Note: the PDK is modified. The flow below ran on IHP SG13G2 with a modified .lib file, in which the cells' delays, pin capacitances and power were randomly rescaled. The results are therefore not those of the original IHP SG13G2. The other PDK files (.lef, .gds, wire RC) are unchanged.

`src/rtl/tx_packetizer.sv`:
```
// Serializes an eight-field packet onto a word stream after an LFSR-randomized,
// carrier-sense-gated backoff; discards untransmittable types and busy-channel timeouts.
`timescale 1ns/1ps
module tx_packetizer #(
    parameter int unsigned WORD_WIDTH = 16,
    parameter int unsigned MAX_WAIT   = 255
) (
    input  logic                  clk,
    input  logic                  nrst,
    input  logic                  pkt_valid,
    output logic                  pkt_ready,
    input  logic [2:0]            rPacketType,
    input  logic [WORD_WIDTH-1:0] rSourceID,
    input  logic [WORD_WIDTH-1:0] rDestinationID,
    input  logic [WORD_WIDTH-1:0] rEnergyLeft,
    input  logic [WORD_WIDTH-1:0] rQValue,
    input  logic [WORD_WIDTH-1:0] rSourceHops,
    input  logic [WORD_WIDTH-1:0] rChosenCH,
    input  logic [WORD_WIDTH-1:0] rHopsFromCH,
    input  logic                  chan_busy,
    output logic [WORD_WIDTH-1:0] tx_data,
    output logic                  tx_valid,
    input  logic                  tx_ready,
    output logic                  tx_sop,
    output logic                  tx_eop,
    output logic                  tx_done,
    output logic                  tx_drop
);

    localparam int unsigned WaitW = $clog2(MAX_WAIT + 1);
    localparam logic [WaitW-1:0] WaitLast = WaitW'(MAX_WAIT - 1);

    typedef enum logic [1:0] {StIdle, StBackoff, StSend, StDone} state_e;

    state_e                  state_q, state_d;
    logic [7:0]              lfsr_q, lfsr_d;
    logic [4:0]              backoff_q, backoff_d;
    logic [WaitW-1:0]        wait_q, wait_d;
    logic [2:0]              idx_q, idx_d;
    logic                    drop_q, drop_d;
    logic [WORD_WIDTH-1:0]   field_q [8];
    logic                    accept;
    logic                    bad_type;

    assign accept   = pkt_valid && (state_q == StIdle);
    assign bad_type = (rPacketType == 3'b111) || (rPacketType == 3'b001);

    always_ff @(posedge clk or negedge nrst) begin
        if (!nrst) begin
            state_q   <= StIdle;
            lfsr_q    <= 8'hB5;
            backoff_q <= '0;
            wait_q    <= '0;
            idx_q     <= '0;
            drop_q    <= 1'b0;
        end else begin
            state_q   <= state_d;
            lfsr_q    <= lfsr_d;
            backoff_q <= backoff_d;
            wait_q    <= wait_d;
            idx_q     <= idx_d;
            drop_q    <= drop_d;
        end
    end

    // Fields are captured for every accepted packet, including discarded types.
    always_ff @(posedge clk or negedge nrst) begin
        if (!nrst) begin
            for (int i = 0; i < 8; i++) begin
                field_q[i] <= '0;
            end
        end else if (accept) begin
            field_q[0] <= WORD_WIDTH'(rPacketType);
            field_q[1] <= rSourceID;
            field_q[2] <= rDestinationID;
            field_q[3] <= rEnergyLeft;
            field_q[4] <= rQValue;
            field_q[5] <= rSourceHops;
            field_q[6] <= rChosenCH;
            field_q[7] <= rHopsFromCH;
        end
    end

    always_comb begin
        state_d   = state_q;
        lfsr_d    = {lfsr_q[6:0], lfsr_q[7] ^ lfsr_q[5] ^ lfsr_q[4] ^ lfsr_q[3]};
        backoff_d = backoff_q;
        wait_d    = wait_q;
        idx_d     = idx_q;
        drop_d    = 1'b0;
        case (state_q)
            StIdle: begin
                if (pkt_valid) begin
                    if (bad_type) begin
                        drop_d = 1'b1;
                    end else begin
                        state_d   = StBackoff;
                        backoff_d = {1'b0, lfsr_q[3:0]} + 5'd1;
                        wait_d    = '0;
                    end
                end
            end
            StBackoff: begin
                if (chan_busy) begin
                    if (wait_q == WaitLast) begin
                        state_d = StIdle;
                        drop_d  = 1'b1;
                        wait_d  = '0;
                    end else begin
                        wait_d = wait_q + WaitW'(1);
                    end
                end else if (backoff_q == 5'd1) begin
                    state_d   = StSend;
                    backoff_d = '0;
                    idx_d     = '0;
                end else begin
                    backoff_d = backoff_q - 5'd1;
                end
            end
            StSend: begin
                if (tx_ready) begin
                    if (idx_q == 3'd7) begin
                        state_d = StDone;
                    end else begin
                        idx_d = idx_q + 3'd1;
                    end
                end
            end
            StDone: state_d = StIdle;
            default: state_d = StIdle;
        endcase
    end

    always_comb begin
        pkt_ready = (state_q == StIdle);
        tx_valid  = (state_q == StSend);
        tx_data   = tx_valid ? field_q[idx_q] : '0;
        tx_sop    = tx_valid && (idx_q == 3'd0);
        tx_eop    = tx_valid && (idx_q == 3'd7);
        tx_done   = (state_q == StDone);
        tx_drop   = drop_q;
    end

endmodule

```
`config.mk`:
```
export PLATFORM = ihp-sg13g2
export DESIGN_NAME = tx_packetizer
export DESIGN_NICKNAME = d
export VERILOG_FILES = /design/src/rtl/tx_packetizer.sv
export SDC_FILE = /design/constraint.sdc
export NUM_CORES = 1
export LEC_CHECK = 0
export BUFFER_PORTS_ARGS = -buffer_cell sg13g2_buf_1
export CORE_MARGIN = 20
export CORE_UTILIZATION = 45
export CTS_BUF_LIST = sg13g2_buf_16
export DETAILED_ROUTE_END_ITERATION = 8
export GPL_TIMING_DRIVEN = 0
export LIB_FILES = /design/modified/sg13g2_stdcell_typ_1p20V_25C.lib
export PLACE_DENSITY = 0.68
export SETUP_SLACK_MARGIN = 0.4
export SLEW_MARGIN = 20
export SYNTH_ARGS = -nofsm -noshare
export SYNTH_HDL_FRONTEND = slang
export SYNTH_SLANG_ARGS = --single-unit
export TNS_END_PERCENT = 5
```
`constraint.sdc`:
```
create_clock -name clk -period 5.92 [get_ports clk]
set_input_delay 1.48 -clock clk [delete_from_list [all_inputs] [get_ports clk]]
set_output_delay 1.48 -clock clk [all_outputs]
set_load 0.1 [all_outputs]
```
`ihp-sg13g2_excerpts/config.mk`:
```
# Excerpt of ihp-sg13g2/config.mk
# The design's config.mk overrides what is set with ?=.
export DONT_USE_CELLS += \
sg13g2_lgcp_1 \
sg13g2_sighold \
sg13g2_slgcp_1 \
sg13g2_dfrbp_2
export IO_PLACER_V ?= Metal2
export IO_PLACER_H ?= Metal3
export CORE_MARGIN ?= 17.5
export PLACE_DENSITY ?= 0.65
export MIN_ROUTING_LAYER    ?= Metal2
export MAX_ROUTING_LAYER    ?= Metal5
```
`ihp-sg13g2_excerpts/tech.lef`:
```
# Excerpt of ihp-sg13g2/lef/sg13g2_tech.lef
LAYER Metal1
  TYPE ROUTING ;
  DIRECTION HORIZONTAL ;
  PITCH 0.42 ;
  WIDTH 0.16 ;
END Metal1
LAYER Metal2
  TYPE ROUTING ;
  DIRECTION VERTICAL ;
  PITCH 0.48 ;
  WIDTH 0.20 ;
END Metal2
LAYER Metal3
  TYPE ROUTING ;
  DIRECTION HORIZONTAL ;
  PITCH 0.42 ;
  WIDTH 0.20 ;
END Metal3
LAYER Metal4
  TYPE ROUTING ;
  DIRECTION VERTICAL ;
  PITCH 0.48 ;
  WIDTH 0.20 ;
END Metal4
LAYER Metal5
  TYPE ROUTING ;
  DIRECTION HORIZONTAL ;
  PITCH 0.42 ;
  WIDTH 0.20 ;
END Metal5
# Excerpt of ihp-sg13g2/lef/sg13g2_stdcell.lef
SITE CoreSite
  CLASS CORE ;
  SIZE 0.48 BY 3.78 ;
END CoreSite
```
`ihp-sg13g2_excerpts/setRC.tcl`:
```
# Excerpt of ihp-sg13g2/setRC.tcl
# Resistance in kohm and capacitance in pF, per um of wire. Final timing uses extracted values instead.
set_layer_rc -layer Metal2 -resistance 2.53519E-03 -capacitance 1.69121E-04
set_layer_rc -layer Metal3 -resistance 1.54329E-03 -capacitance 1.82832E-04
set_layer_rc -layer Metal4 -resistance 6.31424E-04 -capacitance 1.66454E-04
set_layer_rc -layer Metal5 -resistance 6.84051E-04 -capacitance 8.57431E-05
set_wire_rc -signal -resistance 2.07259E-03 -capacitance 1.73072E-04
set_wire_rc -clock -resistance 2.48603E-03 -capacitance 1.44812E-04
```
`ihp-sg13g2_excerpts/modified/cells.lib`:
```
/* Modified .lib (not the original IHP SG13G2 values) */
/* Excerpt of the modified library that the flow read. It holds, for a selection of cell families,
   the type with the most instances after synthesis of run 1. Some cells of the worst setup path
   after layout of run 1 are included. Delay tables are given for some arcs of that path, cut to the
   rows and columns near its slews and loads. Where several tables fit an arc's edges, the slowest
   sets its delay; tables that set no delay on this path are left out. Further tables are examples,
   with their first few index points only. Other cells, attributes and tables are omitted. */
/* /design/modified/sg13g2_stdcell_typ_1p20V_25C.lib (modified) */
library (sg13g2_stdcell_typ_1p20V_25C) {
  delay_model : table_lookup;
  capacitive_load_unit (1,pf);
  leakage_power_unit : "1pW";
  time_unit : "1ns";
  voltage_unit : "1V";
  nom_voltage : 1.2;
  power_lut_template (POWER_7x7ds1) {
    variable_1 : input_transition_time;
    variable_2 : total_output_net_capacitance;
  }
  lu_table_template (TIMING_DELAY_7x7ds1) {
    variable_1 : input_net_transition;
    variable_2 : total_output_net_capacitance;
  }
  power_lut_template (passive_POWER_7x1ds1) {
    variable_1 : input_transition_time;
  }
  cell (sg13g2_a221oi_1) {
    area : 14.5152;
    cell_leakage_power : 252.57;
    pin (Y) {
      direction : "output";
      function : "!((A1*A2)+(B1*B2)+C1)";
      max_capacitance : 0.3;
      timing () {
        related_pin : "B1";
        timing_sense : negative_unate;
        timing_type : combinational;
        when : "(A1 * !A2 * B2 * !C1)";
        cell_fall (TIMING_DELAY_7x7ds1) {
          index_1 ("0.0186, 0.0966, 0.174");
          index_2 ("0.001, 0.0234");
          values ( \
            "0.0507256, 0.156003", \
            "0.0857311, 0.202982", \
            "0.108014, 0.244444" \
          );
        }
      }
      internal_power () {
        related_pin : "C1";
        rise_power (POWER_7x7ds1) {
          index_1 ("0.0186, 0.0966");
          index_2 ("0.001, 0.0234");
          values ( \
            "0.0034526, 0.00374208", \
            "0.00331986, 0.00352068" \
          );
        }
      }
    }
    pin (A1) {
      direction : "input";
      capacitance : 0.00281822;
      rise_capacitance : 0.00279419;
      fall_capacitance : 0.00284226;
    }
    pin (A2) {
      direction : "input";
      capacitance : 0.00285235;
      rise_capacitance : 0.00289822;
      fall_capacitance : 0.00280648;
    }
    pin (B1) {
      direction : "input";
      capacitance : 0.0027783;
      rise_capacitance : 0.0027704;
      fall_capacitance : 0.00278621;
    }
    pin (B2) {
      direction : "input";
      capacitance : 0.00286956;
      rise_capacitance : 0.00293099;
      fall_capacitance : 0.00280814;
    }
    pin (C1) {
      direction : "input";
      capacitance : 0.0027131;
      rise_capacitance : 0.0027867;
      fall_capacitance : 0.00263951;
    }
  }
  cell (sg13g2_and2_1) {
    area : 9.072;
    cell_leakage_power : 284.853;
    pin (X) {
      direction : "output";
      function : "(A*B)";
      max_capacitance : 0.3;
      timing () {
        related_pin : "A";
        timing_sense : positive_unate;
        timing_type : combinational;
        cell_rise (TIMING_DELAY_7x7ds1) {
          index_1 ("0.0186, 0.0966, 0.174");
          index_2 ("0.001, 0.0234");
          values ( \
            "0.110717, 0.225587", \
            "0.164474, 0.280969", \
            "0.19975, 0.317626" \
          );
        }
      }
    }
    pin (A) {
      direction : "input";
      capacitance : 0.00310192;
      rise_capacitance : 0.00310413;
      fall_capacitance : 0.0030997;
    }
    pin (B) {
      direction : "input";
      capacitance : 0.00309407;
      rise_capacitance : 0.00315919;
      fall_capacitance : 0.00302894;
    }
  }
  cell (sg13g2_buf_1) {
    area : 7.2576;
    pin (X) {
      direction : "output";
      function : "A";
      max_capacitance : 0.3;
      timing () {
        related_pin : "A";
        timing_sense : positive_unate;
        timing_type : combinational;
        cell_rise (TIMING_DELAY_7x7ds1) {
          index_1 ("0.0186, 0.0966, 0.174, 0.3294");
          index_2 ("0.039, 0.0648, 0.108, 0.18");
          values ( \
            "0.297126, 0.431632, 0.656312, 1.03078", \
            "0.360676, 0.49497, 0.719995, 1.09428", \
            "0.400821, 0.535342, 0.760065, 1.13492", \
            "0.460368, 0.59428, 0.81874, 1.19323" \
          );
        }
      }
    }
    pin (A) {
      direction : "input";
      capacitance : 0.0028066;
      rise_capacitance : 0.00284299;
      fall_capacitance : 0.00277022;
    }
  }
  cell (sg13g2_buf_2) {
    area : 9.072;
    cell_leakage_power : 332.227;
    pin (X) {
      direction : "output";
      function : "A";
      max_capacitance : 0.6;
    }
    pin (A) {
      direction : "input";
      capacitance : 0.00324788;
      rise_capacitance : 0.00330212;
      fall_capacitance : 0.00319364;
    }
  }
  cell (sg13g2_dfrbpq_1) {
    area : 48.9888;
    cell_leakage_power : 1082.29;
    pin (Q) {
      direction : "output";
      function : "IQ";
      max_capacitance : 0.3;
      timing () {
        related_pin : "CLK";
        timing_sense : non_unate;
        timing_type : rising_edge;
        cell_rise (TIMING_DELAY_7x7ds1) {
          index_1 ("0.0186, 0.0966");
          index_2 ("0.001, 0.0234, 0.039");
          values ( \
            "0.259478, 0.367783, 0.439688", \
            "0.321846, 0.431105, 0.503202" \
          );
        }
      }
    }
    pin (CLK) {
      direction : "input";
      capacitance : 0.00268659;
      rise_capacitance : 0.00288027;
      fall_capacitance : 0.00246063;
      internal_power () {
        rise_power (passive_POWER_7x1ds1) {
          index_1 ("0.0186, 0.0966, 0.174");
          values ( \
            "0.0131457, 0.012686, 0.0127174" \
          );
        }
      }
    }
    pin (D) {
      direction : "input";
      capacitance : 0.00137703;
      rise_capacitance : 0.00136724;
      fall_capacitance : 0.00138683;
    }
    pin (RESET_B) {
      direction : "input";
      capacitance : 0.00493406;
      rise_capacitance : 0.00494369;
      fall_capacitance : 0.00492603;
    }
    ff (IQ,IQN) {
      clear : "RESET_B'";
      clocked_on : "CLK";
      next_state : "D";
    }
  }
  cell (sg13g2_inv_1) {
    area : 5.4432;
    cell_leakage_power : 100.805;
    pin (Y) {
      direction : "output";
      function : "!(A)";
      max_capacitance : 0.3;
      timing () {
        related_pin : "A";
        timing_sense : negative_unate;
        timing_type : combinational;
        cell_rise (TIMING_DELAY_7x7ds1) {
          index_1 ("0.0186, 0.0966, 0.174");
          index_2 ("0.001, 0.0234, 0.039");
          values ( \
            "0.0394842, 0.163002, 0.246023", \
            "0.0764801, 0.244568, 0.330897", \
            "0.0949619, 0.309178, 0.405575" \
          );
        }
      }
    }
    pin (A) {
      direction : "input";
      capacitance : 0.00375636;
      rise_capacitance : 0.00382415;
      fall_capacitance : 0.00368858;
    }
  }
  cell (sg13g2_mux2_1) {
    area : 18.144;
    cell_leakage_power : 583.823;
    pin (X) {
      direction : "output";
      function : "(!S*A0)+(S*A1)";
      max_capacitance : 0.3;
      timing () {
        related_pin : "S";
        timing_sense : positive_unate;
        timing_type : combinational;
        when : "(!A0 * A1)";
        cell_rise (TIMING_DELAY_7x7ds1) {
          index_1 ("0.3294, 0.6408");
          index_2 ("0.001, 0.0234");
          values ( \
            "0.236413, 0.337705", \
            "0.303585, 0.41285" \
          );
        }
      }
      internal_power () {
        related_pin : "S";
        rise_power (POWER_7x7ds1) {
          index_1 ("0.0186, 0.0966");
          index_2 ("0.001, 0.0234, 0.039");
          values ( \
            "0.00762449, 0.00794419, 0.00796729", \
            "0.00754776, 0.00785125, 0.00790031" \
          );
        }
      }
    }
    pin (A0) {
      direction : "input";
      capacitance : 0.00289177;
      rise_capacitance : 0.00293593;
      fall_capacitance : 0.0028476;
    }
    pin (A1) {
      direction : "input";
      capacitance : 0.00299999;
      rise_capacitance : 0.00304398;
      fall_capacitance : 0.00295601;
    }
    pin (S) {
      direction : "input";
      capacitance : 0.00525232;
      rise_capacitance : 0.00530045;
      fall_capacitance : 0.00520419;
    }
  }
  cell (sg13g2_nand2_1) {
    area : 7.2576;
    cell_leakage_power : 117.806;
    pin (Y) {
      direction : "output";
      function : "!(A*B)";
      max_capacitance : 0.3;
      timing () {
        related_pin : "A";
        timing_sense : negative_unate;
        timing_type : combinational;
        cell_rise (TIMING_DELAY_7x7ds1) {
          index_1 ("0.0186, 0.0966, 0.174");
          index_2 ("0.001, 0.0234, 0.039");
          values ( \
            "0.0283975, 0.108575, 0.16262", \
            "0.054632, 0.161891, 0.217864", \
            "0.0677241, 0.204135, 0.266792" \
          );
        }
      }
    }
    pin (A) {
      direction : "input";
      capacitance : 0.0040403;
      rise_capacitance : 0.0040987;
      fall_capacitance : 0.00398191;
    }
    pin (B) {
      direction : "input";
      capacitance : 0.00416937;
      rise_capacitance : 0.00433444;
      fall_capacitance : 0.00400428;
    }
  }
  cell (sg13g2_nor3_1) {
    area : 9.072;
    cell_leakage_power : 122.658;
    pin (Y) {
      direction : "output";
      function : "!(A+B+C)";
      max_capacitance : 0.3;
      timing () {
        related_pin : "C";
        timing_sense : negative_unate;
        timing_type : combinational;
        cell_rise (TIMING_DELAY_7x7ds1) {
          index_1 ("0.0186, 0.0966, 0.174");
          index_2 ("0.001, 0.0234");
          values ( \
            "0.0681628, 0.31732", \
            "0.0991107, 0.353797", \
            "0.119533, 0.391402" \
          );
        }
      }
    }
    pin (A) {
      direction : "input";
      capacitance : 0.00298087;
      rise_capacitance : 0.00294043;
      fall_capacitance : 0.0030213;
    }
    pin (B) {
      direction : "input";
      capacitance : 0.00299204;
      rise_capacitance : 0.00298252;
      fall_capacitance : 0.00300156;
    }
    pin (C) {
      direction : "input";
      capacitance : 0.00286977;
      rise_capacitance : 0.00294642;
      fall_capacitance : 0.00279313;
    }
  }
  cell (sg13g2_o21ai_1) {
    area : 9.072;
    cell_leakage_power : 201.358;
    pin (Y) {
      direction : "output";
      function : "!((A1+A2)*B1)";
      max_capacitance : 0.3;
      timing () {
        related_pin : "A1";
        timing_sense : negative_unate;
        timing_type : combinational;
        cell_rise (TIMING_DELAY_7x7ds1) {
          index_1 ("0.0186, 0.0966, 0.174");
          index_2 ("0.001, 0.0234, 0.039");
          values ( \
            "0.0875624, 0.292951, 0.433589", \
            "0.124906, 0.335402, 0.47641", \
            "0.149188, 0.371732, 0.513257" \
          );
        }
      }
    }
    pin (A1) {
      direction : "input";
      capacitance : 0.00424815;
      rise_capacitance : 0.00436487;
      fall_capacitance : 0.00413144;
    }
    pin (A2) {
      direction : "input";
      capacitance : 0.00420916;
      rise_capacitance : 0.0044447;
      fall_capacitance : 0.00397361;
    }
    pin (B1) {
      direction : "input";
      capacitance : 0.00404413;
      rise_capacitance : 0.00415752;
      fall_capacitance : 0.00393075;
    }
  }
  cell (sg13g2_xnor2_1) {
    area : 14.5152;
    cell_leakage_power : 426.54;
    pin (Y) {
      direction : "output";
      function : "!(A^B)";
      max_capacitance : 0.3;
      timing () {
        related_pin : "A";
        timing_sense : non_unate;
        timing_type : combinational;
        cell_rise (TIMING_DELAY_7x7ds1) {
          index_1 ("0.0186, 0.0966");
          index_2 ("0.001, 0.0234");
          values ( \
            "0.100089, 0.343004", \
            "0.150766, 0.402193" \
          );
        }
      }
    }
    pin (A) {
      direction : "input";
      capacitance : 0.0069148;
      rise_capacitance : 0.00695563;
      fall_capacitance : 0.00687398;
    }
    pin (B) {
      direction : "input";
      capacitance : 0.00625862;
      rise_capacitance : 0.00628482;
      fall_capacitance : 0.00623242;
    }
  }
}
```
Results with the modified .lib:
# Word-level counts from Yosys, hierarchy flattened
# Cells that the tools add are included.
dict set report op_classes {
  n_addsub 4
  order_cmp 1
  n_eq_ne 18
  n_mux 32
  bitwise_logic 4
  reduce_logical 12
}
# op n
set ops {}
lappend ops {{binary-select mux 16 bit (select 3 bit)} 1}
lappend ops {{2-to-1 mux 16 bit} 3}
lappend ops {{2-to-1 mux 8 bit} 4}
lappend ops {{2-to-1 mux 5 bit} 4}
lappend ops {{one-hot mux 8 bit (2 select lines)} 1}
lappend ops {{2-to-1 mux 2 bit} 7}
lappend ops {{2-to-1 mux 3 bit} 4}
lappend ops {{inequality test 2 bit (second input constant)} 6}
lappend ops {{one-hot mux 5 bit (2 select lines)} 1}
lappend ops {{adder 8 x 1 -> 8 bit (second input constant)} 1}
lappend ops {{equality test 8 bit (second input constant)} 1}
lappend ops {{one-hot mux 2 bit (4 select lines)} 1}
lappend ops {{AND reduction 4 bit} 2}
lappend ops {{equality test 3 bit (second input constant)} 2}
lappend ops {{inequality test 3 bit (second input constant)} 2}
lappend ops {{one-hot mux 3 bit (2 select lines)} 1}
lappend ops {{AND reduction 6 bit} 1}
lappend ops {{adder 4 x 1 -> 5 bit (second input constant)} 1}
lappend ops {{equality test 5 x 1 -> 1 bit (second input constant)} 1}
lappend ops {{AND reduction 5 bit} 1}
lappend ops {{subtractor 5 x 1 -> 5 bit (second input constant)} 1}
lappend ops {{equality test 2 bit (second input constant)} 2}
lappend ops {{greater-or-equal comparator 4 bit (second input constant)} 1}
lappend ops {{2-to-1 mux 1 bit} 4}
lappend ops {{other kinds (12)} 18}
dict set report word_totals {
  ff_bits 142
  out_inout_bits 22
  elab_cells 85
}

# Logic depth before layout (Yosys ltp)
# Gate-level depths: netlist of run 1.
dict set report logic_depth {
  word_depth 5
  mapped_depth 8
}

# Worst setup path after synthesis of run 1
# OpenSTA, ideal clock, no wires.
dict set report synth_timing {
  kind {reg-to-output}
  from {register idx_q[0]}
  to {output tx_sop}
  arrival_ps 2517
  required_time_ps 4440
  slack_ps 1923
  path_stages_with_launch 5
  n_path_buf 3
  cell_sequence {dfrbpq_1 buf_2 buf_2 buf_4 nor4_1}
}
dict set report synth_via {
  elab_chain_cells 2
}
# element line_no
set synth_lines {}
lappend synth_lines {{start: declaration} 39} ;# logic [2:0] idx_q, idx_d;
lappend synth_lines {{start signal: assignment} 61} ;# idx_q <= idx_d;
lappend synth_lines {{zero test 3 bit} 138} ;# tx_sop = tx_valid && (idx_q == 3'd0);
lappend synth_lines {{logical AND 1 bit} 138}
lappend synth_lines {{end: declaration} 24} ;# output logic tx_sop,
# Every way passes these cells.

# Worst setup path after layout of run 1
dict set report layout_timing {
  from {register idx_q[1]}
  to {output tx_data[13]}
}
dict set report layout_via {
  elab_chain_cells 5
}
# element line_no
set layout_lines {}
lappend layout_lines {{NOT 3 -> 4 bit (implied by the code)} 137} ;# tx_data = tx_valid ? field_q[idx_q] : '0;
lappend layout_lines {{binary-select mux 16 bit (select 3 bit)} 137}
lappend layout_lines {{2-to-1 mux 16 bit (implied by the code) (2 in series)} 137}
lappend layout_lines {{2-to-1 mux 16 bit} 137}
lappend layout_lines {{end: declaration} 21} ;# output logic [WORD_WIDTH-1:0] tx_data,
# Every way passes these cells. The select of a mux whose other input is x is not followed.

# Cells and area after synthesis of run 1, for the excerpt's cell types
# lib_cell n total_area_um2
set synth_cells_by_type {}
lappend synth_cells_by_type {dfrbpq_1 142 6956.4}
lappend synth_cells_by_type {mux2_1 128 2322.4}
lappend synth_cells_by_type {nor3_1 21 190.5}
lappend synth_cells_by_type {buf_2 19 172.4}
lappend synth_cells_by_type {o21ai_1 17 154.2}
lappend synth_cells_by_type {nand2_1 16 116.1}
lappend synth_cells_by_type {a221oi_1 15 217.7}
lappend synth_cells_by_type {inv_1 15 81.6}
lappend synth_cells_by_type {and2_1 8 72.6}
lappend synth_cells_by_type {buf_1 6 43.5}
lappend synth_cells_by_type {xnor2_1 5 72.6}
lappend synth_cells_by_type {{types not in the excerpt (18)} 111 1725.3}
lappend synth_cells_by_type {total 503 12125.4}

# Slew, load and delay along the final worst setup path of run 1
# With extracted wires. A load is pins plus wire; the timer also models wire resistance, so a delay can differ from the table's value at that load.
dict set report layout_path_start {
  kind {reg-to-output}
  launch_clock_arrival_ns 0.6523
}
# lib_cell arc edge_in_out input_wire_delay_ns in_slew_ns fanout output_load_pF cell_delay_ns
set layout_path_arcs {}
lappend layout_path_arcs {dfrbpq_1 {CLK to Q} {rise to rise} 0.0000 0.0404 2 0.0089 0.3151}
lappend layout_path_arcs {buf_2 {A to X} {rise to rise} 0.0001 0.0761 3 0.0246 0.2245}
lappend layout_path_arcs {buf_1 {A to X} {rise to rise} 0.0001 0.1137 8 0.0646 0.5022}
lappend layout_path_arcs {buf_2 {A to X} {rise to rise} 0.0009 0.4989 3 0.0291 0.4288}
lappend layout_path_arcs {buf_1 {A to X} {rise to rise} 0.0002 0.1511 8 0.0707 0.5530}
lappend layout_path_arcs {mux2_1 {S to X} {rise to rise} 0.0014 0.5443 1 0.0060 0.3068}
lappend layout_path_arcs {a221oi_1 {B1 to Y} {rise to fall} 0.0000 0.0675 1 0.0047 0.0911}
lappend layout_path_arcs {nor3_1 {C to Y} {fall to rise} 0.0000 0.1277 1 0.0078 0.1872}
lappend layout_path_arcs {buf_1 {A to X} {rise to rise} 0.0001 0.1787 1 0.1056 0.7482}
dict set report layout_path_end {
  arrival_ns 4.0137
  required_time_ns 4.4400
  slack_ns 0.4263
}

Results with the modified .lib:
==> impl_metrics.toml, run 1 <==
[cts]
cts.clk_slew.worst_paths_ns = 0.04
cts_max_level = 5
cts_buffer_depth = 3
clk_latency_ns = 0.65
cts.sink_count = 142
cts_buffers = 49
clock-root-buffer = "buf_16"
hold_buffers = 0
cts_tree = "done"

[final_layout]
regArea_sq_um = 6956
antenna_cells = 0
fillCellCount = 1224
postLayoutCoreUtil_pct = 61.05
nets = 870
drive_gt1_share_pct = 12.07
area_growth_pct = 30.84
multi_input_area_sq_um = 4647

[place]
gp_congestion = 0.5725
dp_hpwl_mm = 22.10
place_ws_ns = 0.6330
port_buffers = 141

[grt]
grt_antenna_before_repair = 0
overflow = 0
first_global_vias = 5488
grt_pass1_wl_mm = 41.32
track_usage_pct = 9.005
grt_max_degree = 17

[power]
power.net_switching_uw = 957.4
p_clk_share_pct = 33.6
p_per_area_nw_per_um2 = 298.3
ir_worst_vdd_uv = 2074
p_leak_nw = 1904
power.switching_fraction_pct = 20.23
pwr-share-comb_pct = 15.7
p_int_mw = 3.774
seqPwrFrac_pct = 50.7
finalPower_mw = 4.733

[timing]
finalSetupTns_ns = 0
relSlewSlack_pct = 66.08
whs_ns = 0.3960
hold_viol_final = 0
fmax_mhz = 182.0
setup_viol = 0
worstMarginPinSlew_ns = 0.8504
fin_skew_ns = 0.005652
final.period_utilization_pct = 92.80
slew_violations = 0
fin_crit_ns = 5.494
fin_ws_ns = 0.4263
rsz0062_at_grt = "yes"
drv_fanout = 1

[synth]
synth.top_cells.by_area = "dfrbpq_1, mux2_1, mux4_1"
synth.largest_area_cell = "dfrbpq_1"
synth_seq_cells = 142
syn_nets = 623
ys.flop_type = "dfrbpq_1"
synth_cell_type_count = 29
syn_avg_cell_area_sq_um = 24.11
yosysSeqAreaShare_pct = 57.37
synth_top_area_share_pct = 57.37
ys_top_cells_by_count = "dfrbpq_1, mux2_1, nor3_1"
synth.most_common_cell = "dfrbpq_1"
yosys_warnings = 1
syn_inst = 503
syn_area_sq_um = 12130

[detailed_routing]
first_pass_iters = 4
drt_iter0_drc = 210
ant_nets = 0
routed_wl_mm = 28.01
wl_per_cell_microns = 36.76
drc_errors = 0
via_per_inst = 6.416
vias = 4889

[worst_setup_path]
cp-start-kind = "flip-flop"
worst_setup_path_end_kind = "output port"
crit_required_ns = 4.44
path_class = "reg -> out"
critical_path.max_fanout = 8
cp_data_arrival_time_ns = 4.01

[floorplan]
die_x_microns = 204.2
initial_core_util_pct = 46.66
die_area_sq_um = 41680
io_pins = 142
n_tap_cell = 0
placementRows = 42
core_area_sq_um = 25990
die_h_microns = 204.2

[job]
maxCapViolCount = 0

[run_status]
violations = "max-fanout violations"
outcome = "finished with violations"

[min_path]
hold_path.class = "reg -> reg"
[metal layers]
| metal | wire (microns) | track usage (%) | up-vias | share of wire, % |
|---|---|---|---|---|
| Metal5 | 0 | 0 | - | 0 |
| Metal4 | 353 | 0 | 0 | 1.3 |
| Metal3 | 12950 | 14.99 | 75 | 46 |
| Metal2 | 14710 | 21.75 | 2340 | 53 |
| Metal1 | - | - | 2474 | - |
[flip-flops by register name, summed over array words and instances (netlist names)]
register,cells
state_q,2
lfsr_q,8
idx_q,3
backoff_q,5
tx_drop,1
wait_q,8
field_q,115
[through the flow]
stage | instance area (sq um) | instances
floorplan | 12130 | 503
global placement | 13150 | 644
detailed placement | 13550 | 699
CTS | 15850 | 762
global route | 15870 | 762
finish | 15870 | 762
[logic make-up after synthesis]
group	Yosys count	synth area share, %
XOR/XNOR	6	0.7183
flip-flops	142	57.37
buffers and inverters	51	4.310
AND/OR/NAND/NOR	99	7.183
AO/OA/AOI/OAI	58	5.295
multiplexers	147	25.12
[power by group through the flow]
stage,sequential [mW],clock [mW],combinational [mW]
final,2.40,1.59,0.743
after global routing,2.43,1.65,0.800
after CTS,2.40,1.60,0.742
after detailed placement,2.42,0,0.734
after global placement,2.44,0,0.687
after floorplan,2.36,0,0.545
[cell usage in the layout, fill, tap and decap left out]
cell type  count
o21ai_1       17
buf_4          2
a22oi_1        6
nand2_1       16
xor2_1         1
nor2_1        16
nand3_1        5
a21oi_2        1
dfrbpq_1     142
nand2b_1       7
mux4_1        19
mux2_1       128
nor3_1        21
buf_2         29
buf_8          8
nor4_2         1
and4_1         1
inv_2          1
a21oi_1       14
xnor2_1        5
inv_1         29
buf_1        192
nor2b_2        1
a221oi_1      15
a21o_1         5
nor2b_1       18
and2_1         8
nand4_1        4
nor4_1         1
buf_16        49
[timing repair]
action | in CTS | in global routing
endpoints found under the setup margin | 9 | 14
gates cloned | 0 | 0
gates resized for setup | 2 | 8
setup buffers | 0 | 0
[final timing paths]
path,endpoint,cells past startpoint,slack [ns],from
worst max-delay path,tx_data[13],8,0.43,idx_q[1]
worst min-delay path,lfsr_q[5],0,0.40,lfsr_q[4]
worst max register to register,field_q[22],9,1.92,state_q[1]
worst min register to register,lfsr_q[5],0,0.40,lfsr_q[4]
max in group asynchronous,field_q[69],6,2.43,nrst
min in group asynchronous,field_q[46],3,1.82,nrst
[critical path, stage by stage (launching register included)]
cell and delay [ns]:
dfrbpq_1 0.32, buf_2 0.22, buf_1 0.50, buf_2 0.43, buf_1 0.55, mux2_1 0.31
a221oi_1 0.09, nor3_1 0.19, buf_1 0.75
[layout make-up]
type	count	share of cell area [%]
multi-input combinational	310	29.29
timing repair buffer	196	9.080
clock buffer	49	14.01
sequential	142	43.85
inverter	16	0.5604
clock inverter	14	0.4803
buffer	35	2.733
Note: power is estimated with default switching activity, not from simulation.
==> inputs of run 2 (changes only) <==
Settings changed: SETUP_SLACK_MARGIN 0.4 to 0.5.
Clock period 5.92 ns to 5.9 ns, I/O delays scaled along.
Results with the modified .lib:
==> run 2 against run 1 <==
The flow still finishes with violations (max-fanout violations). Clock skew about the same. Power is 0.34% higher. Final cell count did not move. Critical endpoint is now tx_data[14]. Largest cell class unchanged.
==> impl_metrics.toml, run 2 (same netlist as run 1, synthesis figures left out) <==
[run_status]
outcome = "finished with violations"
violations = "max-fanout violations"

[timing]
drv_fanout = 1
worstMarginPinSlew_ns = 0.8475
rsz0062_at_grt = "yes"
fin_skew_ns = 0.005794
slew_violations = 0
setup_viol = 0
relSlewSlack_pct = 66.20
fin_crit_ns = 5.375
fmax_mhz = 186.1
hold_viol_final = 0
whs_ns = 0.3960
final.period_utilization_pct = 91.09

[grt]
grt_pass1_wl_mm = 41.32
first_global_vias = 5488
grt_antenna_before_repair = 0
track_usage_pct = 9.005
grt_max_degree = 17
overflow = 0

[final_layout]
fillCellCount = 1223
reg_top3 = "field_q x115, lfsr_q x8, wait_q x8"
nets = 870
antenna_cells = 0
layout_commonest_cell = "buf_1"
area_growth_pct = 30.91
final_cells = 762
layout_common_cells = "buf_1, dfrbpq_1, mux2_1"
drive_gt1_share_pct = 12.73
largest_reg_flops = 115
top_register = "field_q"
fin_area_sq_um = 15870
postLayoutCoreUtil_pct = 61.09

[floorplan]
n_tap_cell = 0
die_x_microns = 204.2
initial_core_util_pct = 46.66
io_pins = 142
die_h_microns = 204.2
placementRows = 42
die_area_sq_um = 41680
core_area_sq_um = 25990

[cts]
cts.clk_slew.worst_paths_ns = 0.04
cts.sink_count = 142
cts_tree = "done"
clk_latency_ns = 0.65
cts_buffers = 49
postCtsSetupRepairBufs = 0
cts_buffer_depth = 3
clock-root-buffer = "buf_16"
cts_max_level = 5

[detailed_routing]
drc_errors = 0
routed_wl_mm = 28.04
ant_nets = 0
vias = 4876
wl_per_cell_microns = 36.80
first_pass_iters = 4
via_per_inst = 6.399
drt_iter0_drc = 217

[place]
port_buffers = 141
dp_hpwl_mm = 22.10
placedCellCount = 699
place_area_sq_um = 13550
gp_congestion = 0.5725

[worst_setup_path]
cp-start-kind = "flip-flop"
crit_slowest_cell = "buf_1"
critical_path.max_fanout = 8
cpPeakStageDelay_ns = 0.59
cp_data_arrival_time_ns = 3.90
path_class = "reg -> out"
worst_setup_path_end_kind = "output port"
crit_chain = "buf_2 -> buf_1 -> buf_2 -> buf_1 -> mux4_1 -> nor2b_1 -> nor3_1 -> buf_2"
crit_required_ns = 4.43
cpMostUsedCell = "buf_2"

[power]
p_leak_nw = 1904
p_per_area_nw_per_um2 = 299.2
ir_worst_vdd_uv = 2081

[min_path]
hold_path.class = "reg -> reg"

[job]
maxCapViolCount = 0
[run 2: layout make-up]
class / count / area (sq um) / area share [%]
Inverter: 16 / 88.91 / 0.5601
Multi-Input combinational cell: 310 / 4647 / 29.27
Clock inverter: 14 / 76.20 / 0.4801
Clock buffer: 49 / 2223 / 14.00
Timing Repair Buffer: 196 / 1450 / 9.132
Buffer: 35 / 433.6 / 2.732
Sequential cell: 142 / 6956 / 43.82
[run 2: critical path, delay by kind of cell, from the launching register on]
| family | cells | cell delay, ns |
|---|---|---|
| buf+inv | 5 | 2.27 |
| flops | 1 | 0.32 |
| mux | 1 | 0.33 |
| simple gates | 2 | 0.33 |
[run 2: what timing repair did]
item | in CTS | in global routing
gates cloned | 0 | 0
setup endpoints to repair | 14 | 14
hold endpoints to repair | 0 | 0
resized for setup | 3 | 12
hold buffers | 0 | 0
pin swaps | 0 | 0
[run 2: routing by layer]
layer / wire (microns) / global-route usage (%) / share of wire (%)
Metal5: 0 / 0 / 0
Metal4: 355 / 0 / 1.3
Metal3: 12970 / 14.99 / 46
Metal2: 14710 / 21.75 / 52
[run 2: report_power, final]
part,switching (mW),internal (mW)
Clock,0.468,1.13
Sequential,0.162,2.25
Combinational,0.331,0.414
[run 2: per-stage QoR]
| step | setup TNS (ns) | total power [mW] | worst slack [ns] |
|---|---|---|---|
| after floorplan | 0 | 2.916 | 1.908 |
| after global placement | -347.52 | 3.139 | -2.489 |
| after detailed placement | 0 | 3.164 | 0.6180 |
| after CTS | 0 | 4.757 | 0.3285 |
| after global routing | 0 | 4.896 | 0.3211 |
| final | 0 | 4.749 | 0.5255 |
[run 2: final timing paths]
check / endpoint / cells past startpoint / slack [ns] / from
max reg2reg: field_q[22] / 9 / 1.89 / state_q[1]
min: lfsr_q[5] / 0 / 0.40 / lfsr_q[4]
min reg2reg: lfsr_q[5] / 0 / 0.40 / lfsr_q[4]
min in group asynchronous: field_q[46] / 3 / 1.81 / nrst
max: tx_data[14] / 8 / 0.53 / idx_q[1]
max in group asynchronous: field_q[69] / 6 / 2.42 / nrst
==> inputs of run 3 (changes only) <==
Settings changed: CORE_UTILIZATION 45 to 40, PLACE_DENSITY 0.68 to default.
Results with the modified .lib:
==> run 3 against run 2 <==
The flow still finishes with violations (max-fanout violations). Largest cell class unchanged. Non-clock buffer count fell by 1. Flip-flop and latch count unchanged. Largest power group unchanged. Critical path depth increased by 1. Utilization shrank 7.4 points. Critical endpoint is now tx_data[10].
==> impl_metrics.toml, run 3 (same netlist as run 1, synthesis figures left out) <==
[final_layout]
fillCellCount = 1558
nets = 869
largest_reg_flops = 115
top_register = "field_q"
drive_gt1_share_pct = 12.61
layout_common_cells = "buf_1, dfrbpq_1, mux2_1"
reg_top3 = "field_q x115, lfsr_q x8, wait_q x8"
fin_area_sq_um = 15880
layout_commonest_cell = "buf_1"
area_growth_pct = 30.93
antenna_cells = 0

[timing]
worstMarginPinSlew_ns = 0.8388
drv_fanout = 1
slew_violations = 0
fin_crit_ns = 5.273
hold_viol_final = 0
relSlewSlack_pct = 66.55
final.period_utilization_pct = 89.38
fin_skew_ns = 0.007652
fmax_mhz = 189.6
rsz0062_at_grt = "yes"
setup_viol = 0
finalSetupTns_ns = 0

[power]
p_per_area_nw_per_um2 = 299.0
pwr-share-comb_pct = 15.5
power.net_switching_uw = 957.3
seqPwrFrac_pct = 50.7
p_clk_share_pct = 33.7
finalPower_mw = 4.747
p_leak_nw = 2458
p_int_mw = 3.787
power.switching_fraction_pct = 20.17
ir_worst_vdd_uv = 3106

[job]
maxCapViolCount = 0

[worst_setup_path]
cp-start-kind = "flip-flop"
rr_startpoint = "state_q[1]"
crit_chain = "buf_2 -> buf_8 -> buf_1 -> nor2_1 -> buf_2 -> buf_1 -> a221oi_1 -> nor3_1 -> buf_2"
cpPeakStageDelay_ns = 0.68
path_class = "reg -> out"
critical_path.max_fanout = 8
crit_slowest_cell = "buf_1"
cp_data_arrival_time_ns = 3.80
worst_setup_path_end_kind = "output port"
critPathTopFamily = "buffers and inverters"
crit_buf_inv = 6
crit_required_ns = 4.43
crit_path_start = "idx_q[0]"
cpMostUsedCell = "buf_2"

[cts]
cts_buffers = 49
clk_latency_ns = 0.65
cts_max_level = 5
cts.clk_slew.worst_paths_ns = 0.04
hold_buffers = 0
clock-root-buffer = "buf_16"
cts_tree = "done"
cts_buffer_depth = 3
cts.sink_count = 142

[grt]
overflow = 0
grtUsagemetal4_pct = 0.2631
top_usage_layer = "Metal2"
grt_pass1_wl_mm = 41.92
grt_antenna_before_repair = 0
grt.metal3_usage_pct = 14.07
grt_use_metal2_pct = 20.40
first_global_vias = 5384
grt_max_degree = 17
track_usage_pct = 8.510

[detailed_routing]
first_pass_iters = 4
via_per_inst = 6.434
vias = 4896
ant_nets = 0
wl_per_cell_microns = 37.68
drt_iter0_drc = 217
routed_wl_mm = 28.68
drc_errors = 0

[min_path]
hold_start = "lfsr_q[4]"
hold_path.class = "reg -> reg"

[floorplan]
placementRows = 45
die_x_microns = 214.1
die_h_microns = 214.1
n_tap_cell = 0
core_area_sq_um = 29560
die_area_sq_um = 45840
initial_core_util_pct = 41.03
io_pins = 142

[place]
port_buffers = 141
gp_congestion = 0.5721
place_area_sq_um = 13540
dp_hpwl_mm = 22.46

[run_status]
outcome = "finished with violations"
violations = "max-fanout violations"
==> run 3: layer usage <==
layer | up-vias | routed length (microns)
Metal3 | 137 | 13500
Metal1 | 2484 | -
Metal2 | 2275 | 14230
Metal4 | 0 | 940
Metal5 | - | 0
==> run 3: power by group through the flow <==
stage                     Combinational (mW)  Clock (mW)  Sequential [mW]
after floorplan                        0.547           0             2.37
after global placement                 0.686           0             2.45
after detailed placement               0.730           0             2.43
after CTS                              0.741        1.61             2.41
after global routing                   0.801        1.66             2.44
final                                  0.737        1.60             2.41
==> run 3: timing repair <==
| item | 4_1_cts | 5_1_grt |
|---|---|---|
| resized for setup | 10 | 6 |
| hold endpoints to repair | 0 | 0 |
| setup buffers | 0 | 0 |
| setup endpoints to repair | 11 | 14 |
==> run 3: stage by stage <==
stage / utilization [%] / setup WS (ns) / cells / hold WS (ns)
finish: 53.71 / 0.6265 / 761 / 0.3872
CTS: 53.65 / 0.3393 / 761 / 0.3922
floorplan: - / 1.908 / 503 / 0.3557
global route: 53.71 / 0.3018 / 761 / 0.4029
global placement: 44.49 / -2.463 / 644 / 0.3660
detailed placement: 45.81 / 0.6861 / 698 / 0.3734
==> run 3: final timing paths <==
path | to | slack (ns) | cells after the start
max in group asynchronous | field_q[68] | 2.98 | 4
setup reg to reg | field_q[29] | 1.93 | 9
hold reg to reg | lfsr_q[5] | 0.39 | 0
hold / removal | lfsr_q[5] | 0.39 | 0
min in group asynchronous | backoff_q[4] | 1.65 | 2
setup / recovery | tx_data[10] | 0.63 | 9
==> run 3: area by class of cell <==
class | instances | area (sq um) | area share, %
flip-flops and latches | 142 | 6956 | 43.82
multi-input cells | 310 | 4647 | 29.27
clock buffers | 49 | 2223 | 14.00
repair buffers | 195 | 1452 | 9.143
plain buffers | 35 | 433.6 | 2.731
inverters | 16 | 88.91 | 0.5600
clock inverters | 14 | 76.20 | 0.4800
